===== src/rtl/div_pkg.sv =====
// Shared types and helpers for the restoring divider.
// Pure declarations: no latency, no flow control.
package div_pkg;

  typedef enum logic [1:0] {
    IDLE   = 2'd0,
    RUN    = 2'd1,
    FINISH = 2'd2
  } state_t;

  // Quotient reported on divide-by-zero; slice to the operand width.
  localparam logic [63:0] DBZ_QUOTIENT = '1;

  function automatic int cnt_width(input int width);
    return $clog2(width);
  endfunction

endpackage


===== src/rtl/div_sign_fix.sv =====
// Two's-complement magnitude extraction and result sign restoration; combinational.
// Zero latency; no flow control.
module div_sign_fix
  import div_pkg::*;
#(
  parameter int WIDTH = 8
) (
  input  logic             signed_mode_i,
  input  logic [WIDTH-1:0] dividend_i,
  input  logic [WIDTH-1:0] divisor_i,
  output logic [WIDTH-1:0] dividend_mag_o,
  output logic [WIDTH-1:0] divisor_mag_o,
  output logic             quo_neg_o,
  output logic             rem_neg_o,
  input  logic             quo_neg_i,
  input  logic             rem_neg_i,
  input  logic [WIDTH-1:0] quo_mag_i,
  input  logic [WIDTH-1:0] rem_mag_i,
  output logic [WIDTH-1:0] quotient_o,
  output logic [WIDTH-1:0] remainder_o
);

  logic a_neg, b_neg;

  assign a_neg = signed_mode_i & dividend_i[WIDTH-1];
  assign b_neg = signed_mode_i & divisor_i[WIDTH-1];

  // The most-negative value maps onto itself, which is its correct unsigned magnitude.
  assign dividend_mag_o = a_neg ? -dividend_i : dividend_i;
  assign divisor_mag_o  = b_neg ? -divisor_i  : divisor_i;
  assign quo_neg_o      = a_neg ^ b_neg;
  assign rem_neg_o      = a_neg;

  assign quotient_o  = quo_neg_i ? -quo_mag_i : quo_mag_i;
  assign remainder_o = rem_neg_i ? -rem_mag_i : rem_mag_i;

endmodule


===== src/rtl/divisor_restoring.sv =====
// Restoring shift-subtract divider, one quotient bit per cycle; done at T+WIDTH+1 (T+1 on /0).
// start is honoured only in IDLE; DIVISOR_SIGNED_EN adds signed_mode_i for two's-complement operands.
module divisor_restoring #(
  parameter int WIDTH = 8
) (
  input  logic             clk,
  input  logic             reset,
`ifdef DIVISOR_SIGNED_EN
  input  logic             signed_mode_i,
`endif
  input  logic             start_i,
  input  logic [WIDTH-1:0] dividend_i,
  input  logic [WIDTH-1:0] divisor_i,
  output logic             busy_o,
  output logic             done_o,
  output logic [WIDTH-1:0] quotient_o,
  output logic [WIDTH-1:0] remainder_o,
  output logic             div_by_zero_o
);
  import div_pkg::*;

  localparam int CW = cnt_width(WIDTH);

  state_t           state_q;
  logic [CW-1:0]    cnt_q;
  logic [WIDTH-1:0] rem_q, rem_d;
  logic [WIDTH-1:0] quo_q, quo_d;
  logic [WIDTH-1:0] dvsr_q;
  logic             busy_q, done_q, dbz_q;
  logic [WIDTH-1:0] quotient_q, remainder_q;

  logic [WIDTH:0]   shifted, trial;
  logic [WIDTH-1:0] dvnd_mag, dvsr_mag, quo_fix, rem_fix;

  // The dividend is loaded into quo_q and shifted out of its MSB into the partial remainder.
  always_comb begin
    shifted = {rem_q, quo_q[WIDTH-1]};
    trial   = shifted - {1'b0, dvsr_q};
    rem_d   = shifted[WIDTH-1:0];
    quo_d   = {quo_q[WIDTH-2:0], 1'b0};
    if (!trial[WIDTH]) begin
      rem_d = trial[WIDTH-1:0];
      quo_d = {quo_q[WIDTH-2:0], 1'b1};
    end
  end

`ifdef DIVISOR_SIGNED_EN
  logic qneg_d, rneg_d, qneg_q, rneg_q;

  div_sign_fix #(.WIDTH(WIDTH)) u_sign_fix (
    .signed_mode_i  (signed_mode_i),
    .dividend_i     (dividend_i),
    .divisor_i      (divisor_i),
    .dividend_mag_o (dvnd_mag),
    .divisor_mag_o  (dvsr_mag),
    .quo_neg_o      (qneg_d),
    .rem_neg_o      (rneg_d),
    .quo_neg_i      (qneg_q),
    .rem_neg_i      (rneg_q),
    .quo_mag_i      (quo_d),
    .rem_mag_i      (rem_d),
    .quotient_o     (quo_fix),
    .remainder_o    (rem_fix)
  );
`else
  assign dvnd_mag = dividend_i;
  assign dvsr_mag = divisor_i;
  assign quo_fix  = quo_d;
  assign rem_fix  = rem_d;
`endif

  always_ff @(posedge clk) begin
    if (reset) begin
      state_q     <= IDLE;
      cnt_q       <= '0;
      rem_q       <= '0;
      quo_q       <= '0;
      dvsr_q      <= '0;
      busy_q      <= 1'b0;
      done_q      <= 1'b0;
      dbz_q       <= 1'b0;
      quotient_q  <= '0;
      remainder_q <= '0;
`ifdef DIVISOR_SIGNED_EN
      qneg_q      <= 1'b0;
      rneg_q      <= 1'b0;
`endif
    end else begin
      case (state_q)
        IDLE: begin
          done_q <= 1'b0;
          if (start_i) begin
            quo_q  <= dvnd_mag;
            dvsr_q <= dvsr_mag;
            rem_q  <= '0;
            cnt_q  <= '0;
            dbz_q  <= 1'b0;
            busy_q <= 1'b1;
`ifdef DIVISOR_SIGNED_EN
            qneg_q <= qneg_d;
            rneg_q <= rneg_d;
`endif
            if (divisor_i == '0) begin
              state_q     <= FINISH;
              done_q      <= 1'b1;
              dbz_q       <= 1'b1;
              quotient_q  <= DBZ_QUOTIENT[WIDTH-1:0];
              remainder_q <= dividend_i;
            end else begin
              state_q <= RUN;
            end
          end
        end
        RUN: begin
          rem_q <= rem_d;
          quo_q <= quo_d;
          cnt_q <= cnt_q + 1'b1;
          // Results are registered on entry to FINISH so they are valid alongside done.
          if (cnt_q == CW'(WIDTH - 1)) begin
            state_q     <= FINISH;
            done_q      <= 1'b1;
            quotient_q  <= quo_fix;
            remainder_q <= rem_fix;
          end
        end
        FINISH: begin
          done_q  <= 1'b0;
          busy_q  <= 1'b0;
          state_q <= IDLE;
        end
        default: state_q <= IDLE;
      endcase
    end
  end

  assign busy_o        = busy_q;
  assign done_o        = done_q;
  assign quotient_o    = quotient_q;
  assign remainder_o   = remainder_q;
  assign div_by_zero_o = dbz_q;

endmodule


===== config.mk =====
export PLATFORM = asap7
export DESIGN_NAME = divisor_restoring
export DESIGN_NICKNAME = d
export VERILOG_FILES = /design/src/rtl/div_pkg.sv /design/src/rtl/div_sign_fix.sv /design/src/rtl/divisor_restoring.sv
export SDC_FILE = /design/constraint.sdc
export NUM_CORES = 1
export LEC_CHECK = 0
export BUFFER_PORTS_ARGS = -buffer_cell BUFx2_ASAP7_75t_R
export CAP_MARGIN = 20
export CORE_ASPECT_RATIO = 0.8
export CORE_UTILIZATION = 41
export CORNER = BC
export CTS_CLUSTER_SIZE = 30
export DETAILED_ROUTE_END_ITERATION = 12
export GPL_ROUTABILITY_DRIVEN = 0
export PLACE_DENSITY = 0.73
export SLEW_MARGIN = 20
export SYNTH_ARGS = -nofsm -noshare
export SYNTH_HDL_FRONTEND = slang
export SYNTH_SLANG_ARGS = --single-unit

===== constraint.sdc =====
# times in ps, capacitances in fF
create_clock -name clk -period 480 [get_ports clk]
set_input_delay 96 -clock clk [delete_from_list [all_inputs] [get_ports clk]]
set_output_delay 96 -clock clk [all_outputs]
set_load 2 [all_outputs]

# Yosys cells after proc, flatten, opt, wreduce, memory -nomap -nowiden
# Cells that the tools add are included.
# word_totals
out_inout_bits	19
word_cells	55
inputBits	19
regBits	48
# classes
n_addsub	2
eq_ne	6
reduce_logical	11
mux	26
# ops
operator	n
two-way mux 8 bit	9
one-hot mux 8 bit (2 select lines)	4
AND reduction 2 bit	5
subtractor 9 x 8 -> 9 bit	1
logical NOT 8 bit	1
two-way mux 2 bit	3
inequality test 2 bit (second input constant)	3
one-hot mux 3 bit (2 select lines)	1
two-way mux 1 bit	5
one-hot mux 2 bit (2 select lines)	1
AND reduction 4 bit	1
nonzero test 2 bit	2
adder 3 x 1 -> 3 bit (second input constant)	1
== test 3 bit (second input constant)	1
two-way mux 3 bit	1
one-hot mux 1 bit (3 select lines)	1
nonzero test 3 bit	1
== test 2 x 1 -> 1 bit (second input constant)	1
== test 2 bit (second input constant)	1
logical NOT 2 bit	1
one-hot mux 1 bit (2 select lines)	1

# Longest topological paths before layout
# Gate-level depths: netlist of the first run.
# depth
word_depth	4
ltp_mapped	10
ltp_nobuf	9

# Least setup slack after synthesis of the first run
# OpenSTA, ideal clock, no wires.
# synth_path
path_type	input -> register
from	in divisor_i[6]
to	reg remainder_q[4], in the netlist remainder_o[4]
required_ps	464.9
arrival_ps	248.6
setup_time_ps	15.1
path_buffers	1
slack_ps	216.3
cell_stages	7
path_cell_list	OR4x1 > OR5x1 > AND3x2 > NOR2x1 > BUFx4f > OA21x2 > OA31x2
# synth_via
elab_chain_cells	3
# synth_rtl
element	line_no	rtl
start: declaration	divisor_restoring.sv:13	input logic [WIDTH-1:0] divisor_i,
logical NOT 8 bit	divisor_restoring.sv:103	if (divisor_i == '0) begin
inequality test 2 bit (no line)	-	
AND reduction 4 bit (no line)	-	
end signal: assignment	divisor_restoring.sv:108	remainder_q <= dividend_i;
end signal: assignment	divisor_restoring.sv:123	remainder_q <= rem_fix;
end: declaration	divisor_restoring.sv:30	logic [WIDTH-1:0] quotient_q, remainder_q;
# No other way between the ends.
# A chain may end at the register's enable or synchronous reset.

# Worst setup path after layout of the first run
# layout_path
from	reg state_q[1]
to	reg remainder_q[0], in the netlist remainder_o[0]
# layout_via
elab_chain_cells	3
word_cells_on_any_way	8
classes_between	eq/ne: 4; mux: 1; reduce/logical: 3
# layout_rtl
element	line_no	rtl
start: declaration	divisor_restoring.sv:24	state_t state_q;
start signal: assignment	divisor_restoring.sv:74	state_q <= IDLE;
start signal: assignment	divisor_restoring.sv:104	state_q <= FINISH;
start signal: assignment	divisor_restoring.sv:110	state_q <= RUN;
== test 2 x 1 -> 1 bit / logical NOT 2 bit (equally long branches)	divisor_restoring.sv:89	case (state_q)
inequality test 2 bit (no line) / nonzero test 2 bit (equally long branches)	-	
AND reduction 4 bit (no line)	-	
# Parallel ways exist; a longest one is shown, timed or not.

==> flow_summary.yaml, run 1 <==
min_path:
  hp-class: "reg2reg"
  hold_depth: 1
  min-delay-start: "quo_q[4]"
  min_to: "quo_q[4]"
drt:
  ant_nets: 0
  via_count: 2915
  wl_m2_um: 327
  dr.first_iter.drc_count: 68
  post_drt_via_cell_ratio: 6.97
  wl_m4_um: 57
  routedWlPerCell_um: 1.86
  first_pass_iters: 4
  drc_errors: 0
  wl_um: 777
  wl_m3_um: 367
synth:
  post-synth-top-count-cell: "DFFHQNx1"
  synthesis.instances: 323
  ys.flop_type: "DFFHQNx1"
  ys_types: 35
  synth_seq_area_share: 0.337
  synth_area_leaders: "DFFHQNx1 34%, OA211x2 8.4%, NAND2x1 5.7%"
  syn_avg_cell_area_um2: 0.128
  yosys_warnings: 1
  async_flop_share: 0
  synth_fp_nets: 343
  ys_ff_latch: 48
  yosys.area.top_type: "DFFHQNx1"
  synth_commonest_cells: "48 x DFFHQNx1, 47 x INVx1, 30 x OA211x2"
  yosysTopAreaCellShare: 0.337
  syn_area_um2: 41.5
cts:
  cts_tree: "done"
  cts_setup_buffers: 0
  ctsHoldBuffers: 0
  root_buffer: "BUFx4"
  cts.clk_slew.worst_paths_ps: 22
  cts_resized: 0
  htreeDepth: 2
  cts_buffer_depth: 2
  cts_buffers: 5
  clock-sinks: 48
  clk_latency_ps: 44
setup_path:
  critPathCaptureType: "flop"
  crit_fanout: 23
  rrSetupSlack_ps: 208
  required_ps: 516
  rr_startpoint: "state_q[1]"
  slowest_delay_ps: 62
  cp_slowest_cell: "DFFHQNx1"
  crit_family: "simple AND/OR/NAND/NOR gates"
  regToRegEndpoint: "remainder_o[0]"
  worstSetupStartpointType: "flop"
  crit_type: "reg2reg"
  cp_num_buf_inv: 1
  cp.arrival_ps: 308
  worstRegToRegCells: 6
  cp_cell_sequence: "INVx1 > AO21x1 > NOR2x1 > NAND2x1 > OA211x2 > OA21x2"
sta:
  rsz0062_at_grt: "no"
  setup_ws_ps: 208
  slew_headroom: 0.493
  setup_tns_ps: 0
  worst_pin_slew_ps: 162
  period_share: 0.567
  skew_ps: 3.29
  fmax_mhz: 3680
  setup_violations: 0
  fin_crit_ps: 272
  hold_viol_final: 0
  slew_violations: 0
placement:
  pre_cts_ws_ps: 162
  placed_cells: 410
  port_buffers: 37
  dpl.hpwl_um: 589
finish:
  layout.nets: 371
  fillers: 490
  post-route-util: 0.463
  stdcell_count: 418
  antennaDiodeCount: 0
  syn_to_final_growth_pct: 11.1
  drive_above_1_share: 0.420
global_routing:
  grt_use_total: 0.0650
  grt_pass1_vias: 2735
  grt_overflow: 0
  grt_max_degree: 37
  grt_pass1_wl_um: 1250
job:
  max_cap_violations: 0
die:
  dieArea_um2: 146
  row_count: 33
  start_util: 0.417
  io_pins: 38
  core_area_um2: 99.6
  die_w_um: 13.2
  die_height_um: 11.0
pwr:
  p_leak_nw: 29.5
  vdd_drop_max_mv: 2.45
  powerDensity_nw_per_um2: 10200
run_status:
  outcome: "finished, final reports clean"
-- layer usage --
metal  vias to the layer above  global-route usage  part of all wire
M3                         138               0.127              0.47
M2                        1567               0.151              0.42
M1                        1177                   -                 -
M4                          33              0.0181             0.073
M5                           0              0.0205             0.032
M6                           0                   0                 0
M7                           -                   0                 0
-- layout make-up --
| type | count | area, um^2 | share of cell area |
|---|---|---|---|
| clock buffer | 8 | 1.50 | 0.0326 |
| inverter | 49 | 2.17 | 0.0471 |
| multi-input combinational | 210 | 23.8 | 0.516 |
| sequential | 48 | 14.0 | 0.304 |
| tap | 66 | 1.92 | 0.0418 |
| timing repair buffer | 37 | 2.70 | 0.0585 |
-- how the worst max path moves through the flow --
stage,cells past startpoint,end,startpoint
2_1_floorplan,7,remainder_o[4],divisor_i[6]
3_3_place_gp,7,remainder_o[7],divisor_i[6]
3_5_place_dp,7,remainder_o[7],divisor_i[6]
4_1_cts,6,remainder_o[0],state_q[1]
5_1_grt,6,remainder_o[0],state_q[1]
6_report,6,remainder_o[0],state_q[1]
-- registers in the layout, indices dropped and copies added, names as in the netlist --
name and count:
busy_o 1, cnt_q 3, div_by_zero_o 1, done_o 1
dvsr_q 8, quo_q 8, quotient_o 8, rem_q 8
remainder_o 8, state_q 2
-- cell families after synthesis --
kind of cell / share of synthesized area
compound gates: 0.305
xor+xnor: 0.0348
fa+ha+maj: 0.0176
buf+inv: 0.0892
flops: 0.337
simple gates: 0.216
-- cell usage in the layout, fill, tap and decap left out, types with 5 or more instances in the layout --
cell	instances
AND2x2	18
AND3x1	7
AO21x1	10
AOI211x1	9
BUFx2	37
BUFx4	5
DFFHQNx1	48
INVx1	47
NAND2x1	27
OA211x2	30
OA21x2	22
OA31x2	8
OR2x2	5
OR3x1	25
XNOR2x2	5
-- per-stage QoR --
stage	hold slack [ps]	instance area (um^2)	power, mW
after floorplan	39.0	41.5	0.324
after global placement	40.1	44.6	0.336
after detailed placement	40.7	44.6	0.338
after CTS	40.9	46.1	0.471
after global routing	42.6	46.1	0.482
final	40.9	46.1	0.470
-- power by group --
part	internal (mW)	total, mW	switching [mW]
clock	0.0853	0.138	0.0525
sequential	0.169	0.182	0.0122
combinational	0.0745	0.151	0.0763
total	0.329	0.470	0.141
Note: power is estimated with default switching activity, not from simulation.
==> run 2: changes to the inputs <==
==> constraint.sdc (replaced) <==
# times in ps, capacitances in fF
create_clock -name clk -period 280 [get_ports clk]
set_input_delay 56 -clock clk [delete_from_list [all_inputs] [get_ports clk]]
set_output_delay 56 -clock clk [all_outputs]
set_load 2 [all_outputs]
==> flow_summary.yaml, run 2 (synthesized netlist as in run 1, its figures left out) <==
cts:
  cts_buffer_depth: 2
  cts_tree: "done"
  cts_resized: 0
  cts.clk_slew.worst_paths_ps: 24
  cts_setup_buffers: 0
  clk_latency_ps: 44
  ctsHoldBuffers: 0
  htreeDepth: 2
  cts_buffers: 5
  clock-sinks: 48
  root_buffer: "BUFx4"
setup_path:
  worstRegToRegCells: 9
  cp.arrival_ps: 300
  cp_slowest_cell: "AND3x1"
  cp_num_buf_inv: 1
  worstSetupStartpointType: "flop"
  critPathCaptureType: "flop"
  crit_family: "compound AO/OA/AOI/OAI gates"
  regToRegEndpoint: "rem_q[7]"
  rrSetupSlack_ps: 17
  slowest_delay_ps: 41
  required_ps: 317
  rr_startpoint: "dvsr_q[0]"
  cp_cell_sequence: "INVx1 > AND2x2 > FAx1 > MAJx2 > OAI21x1 > AO21x1 > AND3x1 > OA211x2 > OA31x2"
  crit_type: "reg2reg"
  crit_fanout: 10
job:
  max_cap_violations: 0
sta:
  setup_tns_ps: 0
  slew_headroom: 0.669
  hold_viol_final: 0
  period_share: 0.940
  skew_ps: 3.74
  fin_crit_ps: 263
  rsz0062_at_grt: "no"
  fmax_mhz: 3800
  slew_violations: 0
  setup_violations: 0
  whs_ps: 34.1
  worst_pin_slew_ps: 106
drt:
  first_pass_iters: 3
  post_drt_via_cell_ratio: 7.07
  routedWlPerCell_um: 1.87
  wl_um: 796
  via_count: 3005
  drc_errors: 0
  ant_nets: 0
  dr.first_iter.drc_count: 64
pwr:
  p_leak_nw: 29.5
  power_frac_seq: 0.427
  vdd_drop_max_mv: 4.67
  p_sw_mw: 0.246
  intPower_mw: 0.478
  powerDensity_nw_per_um2: 15700
  combinationalPowerShare: 0.367
  clock_power_share: 0.205
  swShare: 0.340
die:
  die_height_um: 11.0
  start_util: 0.417
  io_pins: 38
  die_w_um: 13.2
  dieArea_um2: 146
  row_count: 33
  core_area_um2: 99.6
finish:
  layout.nets: 378
  drive_above_1_share: 0.432
  stdcell_area_um2: 46.1
  stdcell_count: 425
  layout_commonest_cell: "DFFHQNx1"
  final_cell_mix: "48 x DFFHQNx1, 47 x INVx1, 37 x BUFx2, 30 x OA211x2, 27 x NAND2x1"
  syn_to_final_growth_pct: 11.1
  antennaDiodeCount: 0
global_routing:
  grt_overflow: 0
  grt_use_total: 0.0670
  grt_pass1_wl_um: 1300
  grt_max_degree: 37
  grt_pass1_vias: 2857
min_path:
  min_to: "cnt_q[1]"
  hold_depth: 2
  min-delay-start: "reset"
  hp-class: "in2reg"
run_status:
  outcome: "finished, final reports clean"
placement:
  dpl.hpwl_um: 613
  port_buffers: 37
  postPlaceCellArea_um2: 45.3
  placed_cells: 417
[run 2: cell count changes in the layout (fill, tap and decap cells not counted)]
cell / delta
INVx5: +1
BUFx6f: +2
BUFx24: -2
BUFx3: +5
INVx3: +1
[run 2: stage by stage]
step	power [mW]	setup WS [ps]	utilization
6_report	0.724	16.7	0.463
3_3_place_gp	0.582	21.2	0.455
4_1_cts	0.723	19.4	0.463
2_1_floorplan	0.556	39.8	-
5_1_grt	0.742	10.9	0.463
3_5_place_dp	0.584	17.1	0.455
[run 2: layer usage]
layer  track usage  wire [um]  up-vias
M7               0          0        -
M6               0          0        0
M5          0.0185         24        0
M4          0.0171         59       29
M3           0.128        368      141
M2           0.164        344     1644
M1               -          -     1191
[run 2: area by class of cell]
class,count,area (um^2)
fillers,510,53.5
multi-input cells,210,23.8
flip-flops and latches,48,14.0
repair buffers,44,3.43
inverters,49,2.17
well taps,66,1.92
clock buffers,6,0.627
clock inverters,2,0.175
[run 2: power groups by stage]
stage	combinational (mW)	clock (mW)	sequential (mW)
after detailed placement	0.264	0	0.320
final	0.266	0.149	0.309
after floorplan	0.239	0	0.316
after CTS	0.265	0.149	0.310
after global placement	0.262	0	0.319
after global routing	0.276	0.155	0.311
[run 2: worst max-delay path by stage]
stage                     depth (start not counted)  slack (ps)       end       from
after floorplan                                   9          40  rem_q[4]   quo_q[7]
after global placement                            9          21  rem_q[7]  dvsr_q[0]
after detailed placement                          9          17  rem_q[7]  dvsr_q[0]
after CTS                                         9          19  rem_q[2]  dvsr_q[0]
after global routing                              9          11  rem_q[2]  dvsr_q[0]
final                                             9          17  rem_q[7]  dvsr_q[0]
==> run 3: changes to the inputs <==
==> constraint.sdc (replaced) <==
# times in ps, capacitances in fF
create_clock -name clk -period 300 [get_ports clk]
set_input_delay 60 -clock clk [delete_from_list [all_inputs] [get_ports clk]]
set_output_delay 60 -clock clk [all_outputs]
set_load 2 [all_outputs]
==> flow_summary.yaml, run 3 (synthesized netlist as in run 1, its figures left out) <==
run_status:
  outcome: "finished, final reports clean"
cts:
  cts_setup_buffers: 0
  cts_buffers: 5
  htreeDepth: 2
  root_buffer: "BUFx4"
  clk_latency_ps: 44
  cts.clk_slew.worst_paths_ps: 21
  cts_resized: 0
  cts_buffer_depth: 2
  cts_tree: "done"
  ctsHoldBuffers: 0
  clock-sinks: 48
min_path:
  hold_depth: 2
  min_to: "done_o"
  min-delay-start: "reset"
  hp-class: "in2reg"
setup_path:
  crit_type: "reg2reg"
  rr_startpoint: "dvsr_q[0]"
  crit_fanout: 10
  regToRegEndpoint: "remainder_o[7]"
  rrSetupSlack_ps: 37
  worstSetupStartpointType: "flop"
  required_ps: 337
  worstRegToRegCells: 9
  critPathCaptureType: "flop"
  cp.arrival_ps: 299
sta:
  slew_violations: 0
  hold_viol_final: 0
  skew_ps: 2.85
  period_share: 0.875
  slew_headroom: 0.670
  rsz0062_at_grt: "no"
  fin_crit_ps: 263
  fmax_mhz: 3810
  worst_pin_slew_ps: 105
  setup_violations: 0
  setup_tns_ps: 0
drt:
  routedWlPerCell_um: 1.87
  dr.first_iter.drc_count: 51
  wl_m2_um: 335
  wl_m3_um: 358
  first_pass_iters: 4
  top_layer_used: "M5"
  post_drt_via_cell_ratio: 6.91
  wl_m4_um: 72
  drc_errors: 0
  via_count: 2925
  ant_nets: 0
  wl_um: 793
placement:
  port_buffers: 37
  dpl.hpwl_um: 618
die:
  start_util: 0.417
  core_area_um2: 99.6
  die_w_um: 13.2
  die_height_um: 11.0
  row_count: 33
  dieArea_um2: 146
  io_pins: 38
finish:
  fillers: 515
  antennaDiodeCount: 0
  drive_above_1_share: 0.429
  regArea_um2: 14.0
  multiInputGateArea_um2: 23.8
  layout.nets: 376
  final_cell_mix: "48 x DFFHQNx1, 47 x INVx1, 37 x BUFx2, 30 x OA211x2, 27 x NAND2x1"
  syn_to_final_growth_pct: 11.5
  layout_commonest_cell: "DFFHQNx1"
  post-route-util: 0.465
pwr:
  powerDensity_nw_per_um2: 15700
  vdd_drop_max_mv: 5.48
  finalPower_mw: 0.728
  p_leak_nw: 29.6
global_routing:
  grt_max_degree: 37
  grt_use_total: 0.0671
  grt_overflow: 0
  grt_pass1_vias: 2738
  grt_pass1_wl_um: 1280
job:
  max_cap_violations: 0
run 3: cell count changes in the layout (fill, tap and decap cells not counted), sizes merged:
cell	previous run	this run
BUF	50	49
INV	51	50
run 3: worst max-delay path, cell delays in order (launching register included):
cell	delay (ps)
DFFHQNx1	37
INVx1	16
AND2x2	20
FAx1	18
MAJx2	27
OAI21x1	20
AO21x1	19
AND3x1	41
OA211x2	32
OA31x2	22
run 3: power breakdown:
| part | total, mW | internal [mW] | switching (mW) |
|---|---|---|---|
| Clock | 0.194 | 0.109 | 0.0857 |
| Combinational | 0.243 | 0.120 | 0.123 |
| Sequential | 0.290 | 0.271 | 0.0194 |
run 3: worst max-delay path by stage:
stage	to	start	slack, ps
2_1_floorplan	rem_q[4]	quo_q[7]	60
3_3_place_gp	rem_q[7]	dvsr_q[0]	41
5_1_grt	rem_q[4]	dvsr_q[0]	27
3_5_place_dp	rem_q[4]	dvsr_q[0]	37
4_1_cts	remainder_o[7]	dvsr_q[0]	39
6_report	remainder_o[7]	dvsr_q[0]	37
run 3: final cells by class:
type                            instances  share of cell area
Multi-Input combinational cell        210               0.514
Tap cell                               66              0.0416
Clock buffer                            7              0.0255
Timing Repair Buffer                   42              0.0677
Clock inverter                          1             0.00158
Inverter                               49              0.0469
Sequential cell                        48               0.302
run 3: per-layer routing:
layer  up-vias  GRT usage
M7           -          0
M4          30     0.0211
M3         152      0.127
M2        1556      0.161
M1        1187          -
M5           0     0.0188
M6           0          0
run 3: stage by stage:
stage | cells | cell area (um^2) | setup slack, ps | hold WS (ps)
floorplan | 323 | 41.5 | 59.8 | 39.0
global placement | 415 | 45.0 | 40.6 | 40.5
detailed placement | 415 | 45.0 | 37.0 | 40.2
CTS | 423 | 46.3 | 38.7 | 37.7
global route | 423 | 46.3 | 27.4 | 38.0
finish | 423 | 46.3 | 37.4 | 37.3
